## config.mk

```make
export PLATFORM = ihp-sg13g2
export DESIGN_NAME = bist_tpg_6b
export DESIGN_NICKNAME = d
export VERILOG_FILES = /design/src/rtl/bist_tpg_6b.sv
export SDC_FILE = /design/constraint.sdc
export NUM_CORES = 1
export LEC_CHECK = 0
export BUFFER_PORTS_ARGS = -buffer_cell sg13g2_buf_2
export CAP_MARGIN = 20
export CORE_ASPECT_RATIO = 0.7
export CORE_UTILIZATION = 28
export CTS_BUF_LIST = sg13g2_buf_16
export DETAILED_ROUTE_END_ITERATION = 6
export SKIP_LAST_GASP = 1
export SYNTH_ARGS = -nofsm -noshare
export SYNTH_HDL_FRONTEND = slang
export SYNTH_SLANG_ARGS = --single-unit
```

## constraint.sdc

```tcl
create_clock -name clk -period 2 [get_ports clk]
set_input_delay 0.1 -clock clk [delete_from_list [all_inputs] [get_ports clk]]
set_output_delay 0.1 -clock clk [all_outputs]
set_load 0.05 [all_outputs]
```

## src/rtl/bist_tpg_6b.sv

```systemverilog
// BIST test-pattern generator: exhaustive or LFSR 6-bit vectors with golden
// per-group thermometer and total popcount, delivered over valid/ready.
module bist_tpg_6b #(
  parameter logic [5:0] LFSR_SEED = 6'b000001,
  parameter int         PAT_COUNT = 64
) (
  input  logic       clk,
  input  logic       rst_n,
  input  logic       start,
  input  logic       mode,
  input  logic       ready_in,
  output logic       pat_valid,
  output logic [5:0] pat,
  output logic [2:0] exp_lo,
  output logic [2:0] exp_hi,
  output logic [2:0] exp_cnt,
  output logic       last,
  output logic       busy,
  output logic       done
);

  typedef enum logic [1:0] {
    S_IDLE = 2'd0,
    S_RUN  = 2'd1,
    S_DONE = 2'd2
  } state_t;

  // A zero seed would lock the LFSR, so it is promoted to 1.
  localparam logic [5:0] SEED     = (LFSR_SEED == 6'd0) ? 6'd1 : LFSR_SEED;
  localparam logic [6:0] LAST_IDX = 7'(PAT_COUNT - 1);

  function automatic logic [1:0] pop3(input logic [2:0] v);
    return {1'b0, v[0]} + {1'b0, v[1]} + {1'b0, v[2]};
  endfunction

  function automatic logic [2:0] therm3(input logic [1:0] n);
    case (n)
      2'd0:    return 3'b000;
      2'd1:    return 3'b001;
      2'd2:    return 3'b011;
      default: return 3'b111;
    endcase
  endfunction

  state_t     r_state;
  logic       r_mode;
  logic [6:0] r_idx;
  logic [5:0] r_lfsr;

  state_t     w_state_nxt;
  logic       w_mode_nxt;
  logic [6:0] w_idx_nxt;
  logic [6:0] w_idx_inc;
  logic [5:0] w_lfsr_nxt;
  logic [5:0] w_lfsr_step;
  logic [5:0] w_pat_nxt;
  logic       w_valid_nxt;
  logic       w_last_nxt;
  logic       w_busy_nxt;
  logic       w_done_nxt;
  logic [1:0] w_pop_lo;
  logic [1:0] w_pop_hi;

  assign w_idx_inc   = r_idx + 7'd1;
  assign w_lfsr_step = {r_lfsr[4:0], r_lfsr[5] ^ r_lfsr[4]};
  assign w_pop_lo    = pop3(w_pat_nxt[2:0]);
  assign w_pop_hi    = pop3(w_pat_nxt[5:3]);

  // Next-state and next-output decode; everything holds unless changed below.
  always_comb begin
    w_state_nxt = r_state;
    w_mode_nxt  = r_mode;
    w_idx_nxt   = r_idx;
    w_lfsr_nxt  = r_lfsr;
    w_pat_nxt   = pat;
    w_valid_nxt = pat_valid;
    w_last_nxt  = last;
    w_busy_nxt  = busy;
    w_done_nxt  = done;
    case (r_state)
      S_IDLE, S_DONE: begin
        if (start) begin
          w_state_nxt = S_RUN;
          w_mode_nxt  = mode;
          w_idx_nxt   = 7'd0;
          w_lfsr_nxt  = SEED;
          w_pat_nxt   = mode ? SEED : 6'd0;
          w_valid_nxt = 1'b1;
          w_last_nxt  = (LAST_IDX == 7'd0);
          w_busy_nxt  = 1'b1;
          w_done_nxt  = 1'b0;
        end else begin
          w_state_nxt = r_state;
        end
      end
      S_RUN: begin
        if (pat_valid && ready_in) begin
          if (last) begin
            w_state_nxt = S_DONE;
            w_valid_nxt = 1'b0;
            w_last_nxt  = 1'b0;
            w_busy_nxt  = 1'b0;
            w_done_nxt  = 1'b1;
          end else begin
            w_idx_nxt  = w_idx_inc;
            w_lfsr_nxt = w_lfsr_step;
            // After 63 LFSR states the all-zero vector closes full coverage.
            if (r_mode) begin
              if (r_idx == 7'd62) begin
                w_pat_nxt = 6'd0;
              end else begin
                w_pat_nxt = w_lfsr_step;
              end
            end else begin
              w_pat_nxt = w_idx_inc[5:0];
            end
            w_last_nxt = (w_idx_inc == LAST_IDX);
          end
        end else begin
          w_state_nxt = S_RUN;
        end
      end
      default: begin
        w_state_nxt = S_IDLE;
        w_idx_nxt   = 7'd0;
        w_lfsr_nxt  = SEED;
        w_pat_nxt   = 6'd0;
        w_valid_nxt = 1'b0;
        w_last_nxt  = 1'b0;
        w_busy_nxt  = 1'b0;
        w_done_nxt  = 1'b0;
      end
    endcase
  end

  // State, sequencing registers and registered outputs with golden values.
  always_ff @(posedge clk or negedge rst_n) begin
    if (!rst_n) begin
      r_state   <= S_IDLE;
      r_mode    <= 1'b0;
      r_idx     <= 7'd0;
      r_lfsr    <= SEED;
      pat_valid <= 1'b0;
      pat       <= 6'd0;
      exp_lo    <= 3'd0;
      exp_hi    <= 3'd0;
      exp_cnt   <= 3'd0;
      last      <= 1'b0;
      busy      <= 1'b0;
      done      <= 1'b0;
    end else begin
      r_state   <= w_state_nxt;
      r_mode    <= w_mode_nxt;
      r_idx     <= w_idx_nxt;
      r_lfsr    <= w_lfsr_nxt;
      pat_valid <= w_valid_nxt;
      pat       <= w_pat_nxt;
      exp_lo    <= therm3(w_pop_lo);
      exp_hi    <= therm3(w_pop_hi);
      exp_cnt   <= {1'b0, w_pop_lo} + {1'b0, w_pop_hi};
      last      <= w_last_nxt;
      busy      <= w_busy_nxt;
      done      <= w_done_nxt;
    end
  end

endmodule

```

# Yosys cells after proc, flatten, opt, wreduce, memory -nomap -nowiden
# Index checks and enable logic that the tools add are counted.
# Widths: inputs -> output; s select.
[op_classes] addsub=6 n_eq_ne=13 n_mux=32 bitwise_logic=1 reduce_logical=10
[ops] cell="$mux 6" count=8
[ops] cell="$pmux 6 s2" count=2
[ops] cell="$mux 7" count=3
[ops] cell="$pmux 3 s3" count=2
[ops] cell="$eq 7x6->1 const B" count=2
[ops] cell="$pmux 7 s2" count=1
[ops] cell="$mux 1" count=9
[ops] cell="$ne 2x2->1 const B" count=4
[ops] cell="$add 7x1->7 const B" count=1
[ops] cell="$eq 2x1->1 const B" count=3
[ops] cell="$eq 2x2->1 const B" count=3
[ops] cell="$logic_not 2->1" count=3
[ops] cell="$mux 2" count=3
[ops] cell="$pmux 1 s2" count=3
[ops] cell="$reduce_and 2->1" count=3
[ops] cell="$reduce_and 3->1" count=2
[ops] cell="$add 1x1->2" count=2
[ops] cell="$add 2x1->2" count=2
[ops] cell="$pmux 2 s2" count=1
[ops] cell="$add 2x2->3" count=1
[ops] cell="$ne 3x3->1 const B" count=1
[ops] cell="$reduce_or 2->1" count=1
[ops] cell="$logic_and 1x1->1" count=1
[ops] cell="$xor 1x1->1" count=1
[totals] register_bits=34 inputBits=5 output_inout_bits=19 elab_cells=73

# Longest topological paths before layout
# Gate-level depths: netlist of run 1.
[depth] depth_word=10 ltp_mapped=12

# Worst setup path before layout of run 1
# Ideal clock, no wire load.
[synth_path] kind="reg-to-reg" start="register last" end="register exp_cnt[1]" setup_ns=0.120 arrival_ns=1.491 required_ns=1.880 setup_slack_ns=0.389 path_stages_with_launch=13 period_less_slack_ns=1.611 path_cell_list="dfrbpq_1 nand3b_1 buf_4 a21o_1 buf_4 a22oi_1 and2_1 buf_4 inv_2 nand2_2 a21o_1 a22oi_1 and4_1"
[synth_via] elab_chain_cells=6
[synth_lines] item="start: declaration" line_no="17" text="output logic last,"
[synth_lines] item="start signal: assignment" line_no="161" text="last <= w_last_nxt;"
[synth_lines] item="$mux 6" line_no="98" text="if (last) begin"
[synth_lines] item="$mux 6" line_no="97" text="if (pat_valid && ready_in) begin"
[synth_lines] item="$pmux 6 s2" line_no="80" text="case (r_state)"
[synth_lines] item="named net w_pat_nxt[3]" line_no="56" text="logic [5:0] w_pat_nxt;"
[synth_lines] item="$add 1x1->2" line_no="33" text="return {1'b0, v[0]} + {1'b0, v[1]} + {1'b0, v[2]};"
[synth_lines] item="$add 2x1->2" line_no="33"
[synth_lines] item="$add 2x2->3" line_no="160" text="exp_cnt <= {1'b0, w_pop_lo} + {1'b0, w_pop_hi};"
[synth_lines] item="end signal: assignment" line_no="160"
[synth_lines] item="end: declaration" line_no="16" text="output logic [2:0] exp_cnt,"
# The timed path passes the listed nets, and every way through them passes these cells.
# A chain may end at the register's enable or synchronous reset.

==> results of run 1 <==
==> report_power, final <==
| part | total (mW) | switching (mW) | internal, mW |
|---|---|---|---|
| Combinational | 0.806 | 0.528 | 0.278 |
| Clock | 0.901 | 0.239 | 0.661 |
| Sequential | 1.23 | 0.0757 | 1.15 |
| Total | 2.93 | 0.843 | 2.09 |
==> cell usage after synthesis (all sizes together) <==
cell	n	area, µm²
o21ai	14	127
and2	5	47.2
buf	13	176
xor2	5	72.6
mux2	3	54.4
nand3	5	45.4
or4	2	29.0
or2	4	36.3
nand2b	6	59.9
and4	3	43.5
nand2	18	138
inv	17	98.0
a221oi	1	14.5
nor3	5	52.6
a21oi	11	99.8
nand3b	1	12.7
and3	1	12.7
nor2b	3	30.8
a21o	6	76.2
nor2	15	112
nand4	8	87.1
dfrbpq	34	1670
xnor2	6	87.1
a22oi	15	163
==> layer usage <==
layer   wire length (µm)  vias to the layer above  global-route usage, %
Metal5                 0                        -                      0
Metal4               102                        0                      0
Metal3              2780                       25                   7.33
Metal2              3100                      682                   10.0
Metal1                 -                      802                      -
==> kinds of logic after synthesis <==
family / Yosys count / share of synthesized area, %
compound gates: 47 / 14.4
buf+inv: 30 / 8.20
xor+xnor: 11 / 4.78
mux: 3 / 1.63
flops: 34 / 49.8
simple gates: 76 / 21.2
==> metrics by stage <==
| step | util (%) | power (mW) | hold slack [ps] |
|---|---|---|---|
| final | 34.8 | 2.93 | 148 |
| after global routing | 34.8 | 3.07 | 147 |
| after CTS | 34.8 | 2.95 | 134 |
| after detailed placement | 30.9 | 2.04 | 295 |
| after global placement | 30.9 | 2.03 | 288 |
| after floorplan | - | 1.90 | 181 |
==> registers in the layout (all words and copies together) (netlist names) <==
register	count
r_mode	1
last	1
r_lfsr	6
pat	6
busy	1
exp_cnt	3
done	1
exp_lo	3
exp_hi	3
r_idx	7
r_state	2
==> how the worst max path moves through the flow <==
stage / from / endpoint / slack, ps / depth (start not counted)
floorplan: last / exp_cnt[1] / 390 / 12
global placement: busy / exp_cnt[1] / 270 / 10
detailed placement: busy / exp_cnt[1] / 230 / 10
CTS: busy / exp_cnt[1] / 230 / 10
global route: busy / exp_cnt[1] / 90 / 10
finish: busy / exp_cnt[1] / 220 / 10
==> cell type report <==
| cell class | instances | area (µm²) |
|---|---|---|
| clock buffer | 9 | 408 |
| inverter | 17 | 98.0 |
| timing repair buffer | 40 | 334 |
| sequential | 34 | 1670 |
| multi-input combinational | 137 | 1400 |
| fill | 734 | 7370 |
| clock inverter | 6 | 32.7 |
==> results.tsv, run 1 <==
stage	metric	value	unit
status	status	complete, no violations	
synthesis	synthesis.area	3340	µm²
timing	fin_skew	1.51	ps
placement	dp_cells	228	
setup_path	crit_path_end_kind	register	
setup_path	ff2ff_setup_slack	220	ps
routing	final_antenna_net_count	0	
die	dieWidth	166	µm
timing	rsz0062_at_grt	no	
setup_path	worstPathCellList	nand3b_1 > nor2_2 > buf_2 > nand4_1 > and2_1 > inv_2 > nand2_2 > a21o_1 > a22oi_1 > and4_1	
routing	vias_per_cell	6.21	
timing	drv_fanout	0	
setup_path	max_stage_delay	240	ps
min_path	whs_path_depth	2	
routing	vias	1509	
synthesis	synthCells	201	
timing	drv_slew	0	
routing	wl_per_cell	24.6	µm
final_layout	final_common_cell	dfrbpq_1	
setup_path	r2r_start	busy	
min_path	whs_endpoint	r_mode	
min_path	hold_class	input pin to register	
clock_network	clock-root-buffer	buf_16	
clock_network	cts_buffers	9	
global_route	grt_pass1_vias	1573	
synthesis	syn_avg_cell_area	16.6	µm²
clock_network	cts.clk_slew.worst_paths	20	ps
timing	setup-violations-final	0	
clock_network	cts_hold_buf	0	
routing	drt-total-wl	5980	µm
final_layout	areaGrowthSynthToFinish	17.9	%
die	initial_core_util	29.6	%
final_layout	drive_gt1_share	17.7	%
setup_path	worstSetupPathType	register to register	
setup_path	startpoint_type	register	
clock_network	cts_tree	done	
setup_path	crit_family	simple AND/OR/NAND/NOR gates	
global_route	grt_max_degree	9	
setup_path	crit_fanout	8	
final_layout	instances_no_fill	243	
timing	tightest_slew	367	ps
global_route	grt_antenna_before_repair	0	
setup_path	required	2040	ps
placement	port_buffers	23	
final_layout	fin_nets	244	
timing	finalHoldViolCount	0	
die	die_height	126	µm
routing	drtIter0Drc	91	
clock_network	clock-sinks	34	
synthesis	yosys.cell_types.count	33	
synthesis	ys_ff_latch	34	
final_layout	stdcell_area	3940	µm²
timing	max_freq	560	MHz
setup_path	cp_num_buf_inv	2	
final_layout	layout_common_cells	34 x dfrbpq_1, 24 x buf_2, 20 x inv_1	
timing	fin_setup_tns	0	ps
power	ir_drop	4030	µV
timing	setup_ws	216	ps
routing	drc	0	
clock_network	h-tree-depth	3	
setup_path	r2r-end	exp_cnt[1]	
power	p_leak	482	nW
synthesis	ys_seq_area_share	49.8	%
synthesis	syn_nets	206	
min_path	min_from	mode	
die	io_pins	24	
setup_path	reg2regPathDepth	10	
die	core	11300	µm²
timing	min_period_over_period	89.2	%
power	powerDensity	745	nW/µm²
clock_network	cts_resized	0	
synthesis	yosys_warnings	1	
global_route	grtUsageTotal	4.28	%
run	cap_viol_max_count	0	
clock_network	clk_path_buf_depth	2	
timing	relSlewSlack	85.4	%
placement	dpl.hpwl	4620	µm
placement	place.gp.congestion	0.449	
global_route	grt_pass1_wl	9840	µm
die	dieArea	20900	µm²
clock_network	insertion_delay	160	ps
placement	dp_worst_setup_slack	227	ps
die	taps	0	
die	num_rows	23	
setup_path	crit_arrival	1830	ps
placement	placed_area	3500	µm²
clock_network	cts_setup_buffers	0	
global_route	grt_overflow_total	0	
setup_path	cp_slowest_cell	dfrbpq_1	
timing	fin_crit	1780	ps
routing	dr.pass1.iters	4	
final_layout	diodes	0	
Power figures use the tool's default switching activity.
==> run 2: changes to the inputs <==
- CORE_UTILIZATION: 28 -> 30
- GPL_TIMING_DRIVEN: default -> 0
==> results.tsv, run 2 (synthesized netlist as in run 1, its figures left out) <==
stage	metric	value	unit	change
status	status	complete, no violations		unchanged
setup_path	cp_slowest_cell	dfrbpq_1		unchanged
routing	drtIter0Drc	79		was 91
global_route	grt_overflow_total	0		unchanged
global_route	grt_antenna_before_repair	0		unchanged
final_layout	regMostFlops	r_idx		unchanged
setup_path	crit_family	simple AND/OR/NAND/NOR gates		unchanged
global_route	grt_pass1_wl	10000	µm	was 9840 µm
timing	relSlewSlack	90.6	%	was 85.4%
placement	port_buffers	23		unchanged
timing	min_period_over_period	91.9	%	was 89.2%
timing	fin_crit	1840	ps	was 1780 ps
clock_network	insertion_delay	160	ps	about the same
routing	final_antenna_net_count	0		unchanged
setup_path	max_stage_delay	260	ps	was 240 ps
die	io_pins	24		unchanged
timing	setup-violations-final	0		unchanged
clock_network	cts.clk_slew.worst_paths	20	ps	about the same
global_route	grt_max_degree	9		unchanged
routing	drc	0		unchanged
routing	vias	1522		was 1509
timing	drv_slew	0		unchanged
die	taps	0		unchanged
timing	fin_skew	4.37	ps	was 1.51 ps
final_layout	drive_gt1_share	21.2	%	was 17.7%
final_layout	top_regs	r_idx (7), pat (6), r_lfsr (6)		unchanged
setup_path	crit_fanout	8		unchanged
setup_path	startpoint_type	register		unchanged
die	initial_core_util	32.0	%	was 29.6%
final_layout	fin_nets	256		was 244
power	ir_drop	10800	µV	was 4030 µV
setup_path	worstSetupPathType	register to register		unchanged
die	dieWidth	161	µm	was 166 µm
placement	place.gp.congestion	0.460		was 0.449
routing	vias_per_cell	5.97		was 6.21
clock_network	h-tree-depth	3		unchanged
die	core	10500	µm²	was 11300 µm²
setup_path	ff2ff_setup_slack	160	ps	was 220 ps
timing	tightest_slew	234	ps	was 367 ps
clock_network	clock-root-buffer	buf_16		unchanged
placement	dpl.hpwl	4770	µm	was 4620 µm
final_layout	fillers	671		was 734
run	cap_viol_max_count	0		unchanged
routing	drt-total-wl	6350	µm	was 5980 µm
setup_path	crit_path_end_kind	register		unchanged
routing	dr.pass1.iters	4		unchanged
routing	wl_metal2	3300	µm	was 3100 µm
die	dieArea	19900	µm²	was 20900 µm²
clock_network	clock-sinks	34		unchanged
timing	finalHoldViolCount	0		unchanged
final_layout	final_common_cell	dfrbpq_1		unchanged
clock_network	clk_path_buf_depth	2		unchanged
setup_path	worstPathCellList	and4_1 > nand3_1 > buf_4 > and3_1 > a221oi_1 > buf_4 > buf_1 > nand4_1 > o21ai_1 > a22oi_1 > and4_1		was nand3b_1 > nor2_2 > buf_2 > nand4_1 > and2_1 > inv_2 > nand2_2 > a21o_1 > a22oi_1 > and4_1
timing	rsz0062_at_grt	no		unchanged
routing	wl_per_cell	24.9	µm	was 24.6 µm
setup_path	crit_arrival	1880	ps	was 1830 ps
final_layout	stdcell_area	4110	µm²	was 3940 µm²
final_layout	areaGrowthSynthToFinish	23.0	%	was 17.9%
min_path	hold_class	input pin to register		unchanged
die	num_rows	22		was 23
setup_path	cp_num_buf_inv	3		was 2
final_layout	fin_util	39.3	%	was 34.8%
power	p_leak	420	nW	was 482 nW
timing	max_freq	544	MHz	was 560 MHz
die	die_height	123	µm	was 126 µm
power	powerDensity	747	nW/µm²	was 745 nW/µm²
final_layout	diodes	0		unchanged
routing	route.metal3.wl	2980	µm	was 2780 µm
setup_path	required	2040	ps	about the same
final_layout	largest_register_ffs	7		unchanged
routing	metal4WireLength	69	µm	was 102 µm
global_route	grtUsageTotal	4.56	%	was 4.28%
clock_network	cts_buffers	9		unchanged
timing	fin_setup_tns	0	ps	unchanged
global_route	grt_pass1_vias	1577		was 1573
final_layout	layout_common_cells	34 x dfrbpq_1, 25 x buf_2, 20 x inv_1		was 34 x dfrbpq_1, 24 x buf_2, 20 x inv_1
timing	drv_fanout	0		unchanged
placement	placed_area	3650	µm²	was 3500 µm²
clock_network	cts_tree	done		unchanged
==> run 2: changes by cell type in the layout (fill, tap and decap cells not counted) <==
cell | before | now
buf_2 | 24 | 25
buf_4 | 0 | 9
buf_1 | 16 | 17
buf_8 | 0 | 1
==> run 2: routing by layer <==
layer,GRT usage [%],part of all wire (%)
Metal5,0,0
Metal4,0.0452,1.1
Metal3,7.93,47
Metal2,10.6,52
==> run 2: area by class of cell <==
class / instances / area, µm² / area share (%)
Buffer: 13 / 176 / 4.28
Clock buffer: 9 / 408 / 9.93
Clock inverter: 6 / 32.7 / 0.794
Inverter: 17 / 98.0 / 2.38
Multi-Input combinational cell: 137 / 1400 / 34.1
Sequential cell: 34 / 1670 / 40.5
Timing Repair Buffer: 39 / 328 / 7.99
==> run 2: power breakdown <==
part / switching [mW] / internal [mW]
Sequential: 0.0675 / 1.16
Combinational: 0.571 / 0.370
Clock: 0.242 / 0.661
==> run 2: metrics by stage <==
stage	setup slack (ps)	hold WS, ps	instances	power (mW)
2_1_floorplan	389	181	201	1.90
3_3_place_gp	343	288	224	2.11
3_5_place_dp	105	288	237	2.15
4_1_cts	91.2	112	252	3.07
5_1_grt	29.0	113	255	3.22
6_report	162	121	255	3.07
==> run 2: what timing repair did <==
item	CTS	global route
resized for setup	0	2
endpoints found under the setup margin	0	2
setup buffers	0	3
hold buffers	0	0
==> run 2: worst register-to-register path: stages, from the launching register on <==
cell      delay (ps)
dfrbpq_1         260
and4_1           240
nand3_1          100
buf_4            110
and3_1            90
a221oi_1         210
buf_4            170
buf_1            170
nand4_1          120
o21ai_1           70
a22oi_1           90
and4_1            90
==> run 2: final timing paths <==
path	startpoint	endpoint	cells past startpoint
min reg2reg	r_lfsr[0]	r_lfsr[1]	1
max	r_idx[1]	exp_cnt[1]	11
min in group asynchronous	rst_n	pat[5]	2
max in group asynchronous	rst_n	exp_cnt[1]	3
max reg2reg	r_idx[1]	exp_cnt[1]	11
min	start	last	2
==> run 3: changes to the inputs <==
- CELL_PAD_IN_SITES_DETAIL_PLACEMENT: default -> 1
- CELL_PAD_IN_SITES_GLOBAL_PLACEMENT: default -> 1
- CORE_MARGIN: default -> 22
- PLACE_DENSITY_LB_ADDON: default -> 0.1
==> results.tsv, run 3 (synthesized netlist as in run 1, its figures left out) <==
stage	metric	value	unit	change
status	status	complete, no violations		unchanged
setup_path	ff2ff_setup_slack	150	ps	was 160 ps
routing	wl_metal2	3730	µm	was 3300 µm
timing	drv_fanout	0		unchanged
min_path	min_from	start		unchanged
routing	final_antenna_net_count	0		unchanged
setup_path	r2r-end	exp_cnt[1]		unchanged
final_layout	stdcell_area	4120	µm²	was 4110 µm²
routing	drtIter0Drc	47		was 79
final_layout	drive_gt1_share	22.4	%	was 21.2%
setup_path	r2r_start	last		was r_idx[1]
clock_network	clock-sinks	34		unchanged
timing	relSlewSlack	90.2	%	was 90.6%
routing	wl_per_cell	29.2	µm	was 24.9 µm
final_layout	layout_common_cells	33 x dfrbpq_1, 27 x buf_2, 20 x inv_1		was 34 x dfrbpq_1, 25 x buf_2, 20 x inv_1
routing	drt-total-wl	7440	µm	was 6350 µm
die	core	10900	µm²	was 10500 µm²
final_layout	final_common_cell	dfrbpq_1		unchanged
routing	vias	1594		was 1522
global_route	grt_pass1_wl	11500	µm	was 10000 µm
timing	tightest_slew	246	ps	was 234 ps
final_layout	instances_no_fill	255		unchanged
placement	dpl.hpwl	5630	µm	was 4770 µm
setup_path	reg2regPathDepth	13		was 11
clock_network	cts_tree	done		unchanged
clock_network	h-tree-depth	3		unchanged
placement	port_buffers	23		unchanged
placement	placed_area	3650	µm²	unchanged
clock_network	cts_hold_buf	0		unchanged
clock_network	clk_path_buf_depth	2		unchanged
final_layout	regArea	1670	µm²	about the same
setup_path	crit_arrival	1900	ps	was 1880 ps
final_layout	largest_register_ffs	7		unchanged
power	power.total	3.11	mW	was 3.07 mW
die	dieArea	22500	µm²	was 19900 µm²
routing	drc	0		unchanged
die	taps	0		unchanged
die	initial_core_util	30.6	%	was 32.0%
clock_network	insertion_delay	160	ps	about the same
placement	dp_cells	237		unchanged
power	p_leak	429	nW	was 420 nW
clock_network	cts_buffers	9		unchanged
setup_path	crit_fanout	8		unchanged
power	ir_drop	9390	µV	was 10800 µV
clock_network	cts.clk_slew.worst_paths	20	ps	about the same
die	die_height	132	µm	was 123 µm
timing	hold_slack	141	ps	was 121 ps
clock_network	clock-root-buffer	buf_16		unchanged
timing	setup-violations-final	0		unchanged
die	num_rows	23		was 22
final_layout	fillers	774		was 671
placement	place.gp.congestion	0.459		was 0.460
timing	setup_ws	146	ps	was 162 ps
timing	finalHoldViolCount	0		unchanged
placement	dp_worst_setup_slack	38.6	ps	was 105 ps
global_route	grtUsageTotal	4.73	%	was 4.56%
timing	min_period_over_period	92.7	%	was 91.9%
global_route	grt_overflow_total	0		unchanged
routing	dr.pass1.iters	4		unchanged
min_path	whs_path_depth	2		unchanged
global_route	grt_antenna_before_repair	0		unchanged
global_route	grt_pass1_vias	1719		was 1577
timing	max_freq	539	MHz	was 544 MHz
final_layout	top_regs	r_idx (7), pat (6), r_lfsr (6)		unchanged
setup_path	crit_path_end_kind	register		unchanged
die	dieWidth	170	µm	was 161 µm
timing	drv_slew	0		unchanged
routing	route.metal3.wl	3680	µm	was 2980 µm
final_layout	regMostFlops	r_idx		unchanged
routing	vias_per_cell	6.25		was 5.97
timing	fin_skew	1.65	ps	was 4.37 ps
final_layout	multiInputGateArea	1400	µm²	unchanged
setup_path	worstSetupPathType	register to register		unchanged
die	io_pins	24		unchanged
global_route	grt_max_degree	9		unchanged
run	cap_viol_max_count	0		unchanged
power	powerDensity	756	nW/µm²	was 747 nW/µm²
min_path	hold_class	input pin to register		unchanged
final_layout	areaGrowthSynthToFinish	23.2	%	was 23.0%
setup_path	required	2040	ps	about the same
setup_path	startpoint_type	register		unchanged
final_layout	fin_util	37.7	%	was 39.3%
timing	fin_setup_tns	0	ps	unchanged
min_path	whs_endpoint	last		unchanged
timing	fin_crit	1850	ps	was 1840 ps
final_layout	diodes	0		unchanged
final_layout	fin_nets	256		unchanged
routing	metal4WireLength	30	µm	was 69 µm
[run 3: final cells by class]
class / instances / share of cell area, %
sequential: 34 / 40.5
multi-input combinational: 137 / 34.1
clock buffer: 9 / 9.92
timing repair buffer: 39 / 8.07
buffer: 13 / 4.28
inverter: 17 / 2.38
clock inverter: 6 / 0.793
[run 3: worst max path at each step]
| stage | slack (ps) | cells past startpoint | end | from |
|---|---|---|---|---|
| 2_1_floorplan | 390 | 12 | exp_cnt[1] | last |
| 3_3_place_gp | 250 | 10 | exp_cnt[1] | r_idx[1] |
| 3_5_place_dp | 40 | 13 | exp_cnt[1] | last |
| 4_1_cts | 6 | 13 | exp_cnt[1] | last |
| 5_1_grt | -9 | 13 | exp_cnt[1] | last |
| 6_report | 150 | 13 | exp_cnt[1] | last |
[run 3: what timing repair did]
| item | in CTS | in global routing |
|---|---|---|
| setup buffers | 0 | 3 |
| endpoints found under the setup margin | 0 | 1 |
| resized for setup | 0 | 4 |
[run 3: power breakdown]
part,switching [mW],internal (mW)
Sequential,0.0695,1.16
Combinational,0.593,0.375
Clock,0.253,0.661
[run 3: metal layers]
metal   GRT usage, %  vias up  part of all wire [%]
Metal1             -      827                     -
Metal2          10.3      757                    50
Metal3          8.71       10                    49
Metal4             0        0                  0.40
Metal5             0        -                     0
[run 3: critical path, stage by stage, from the launching register on]
cell	delay, ps
dfrbpq_1	210
nand3b_1	130
buf_4	100
buf_2	120
a21o_1	130
buf_4	80
buf_2	120
a22oi_1	100
and4_1	200
buf_4	120
or2_1	90
a21oi_1	80
o21ai_1	100
and4_1	170
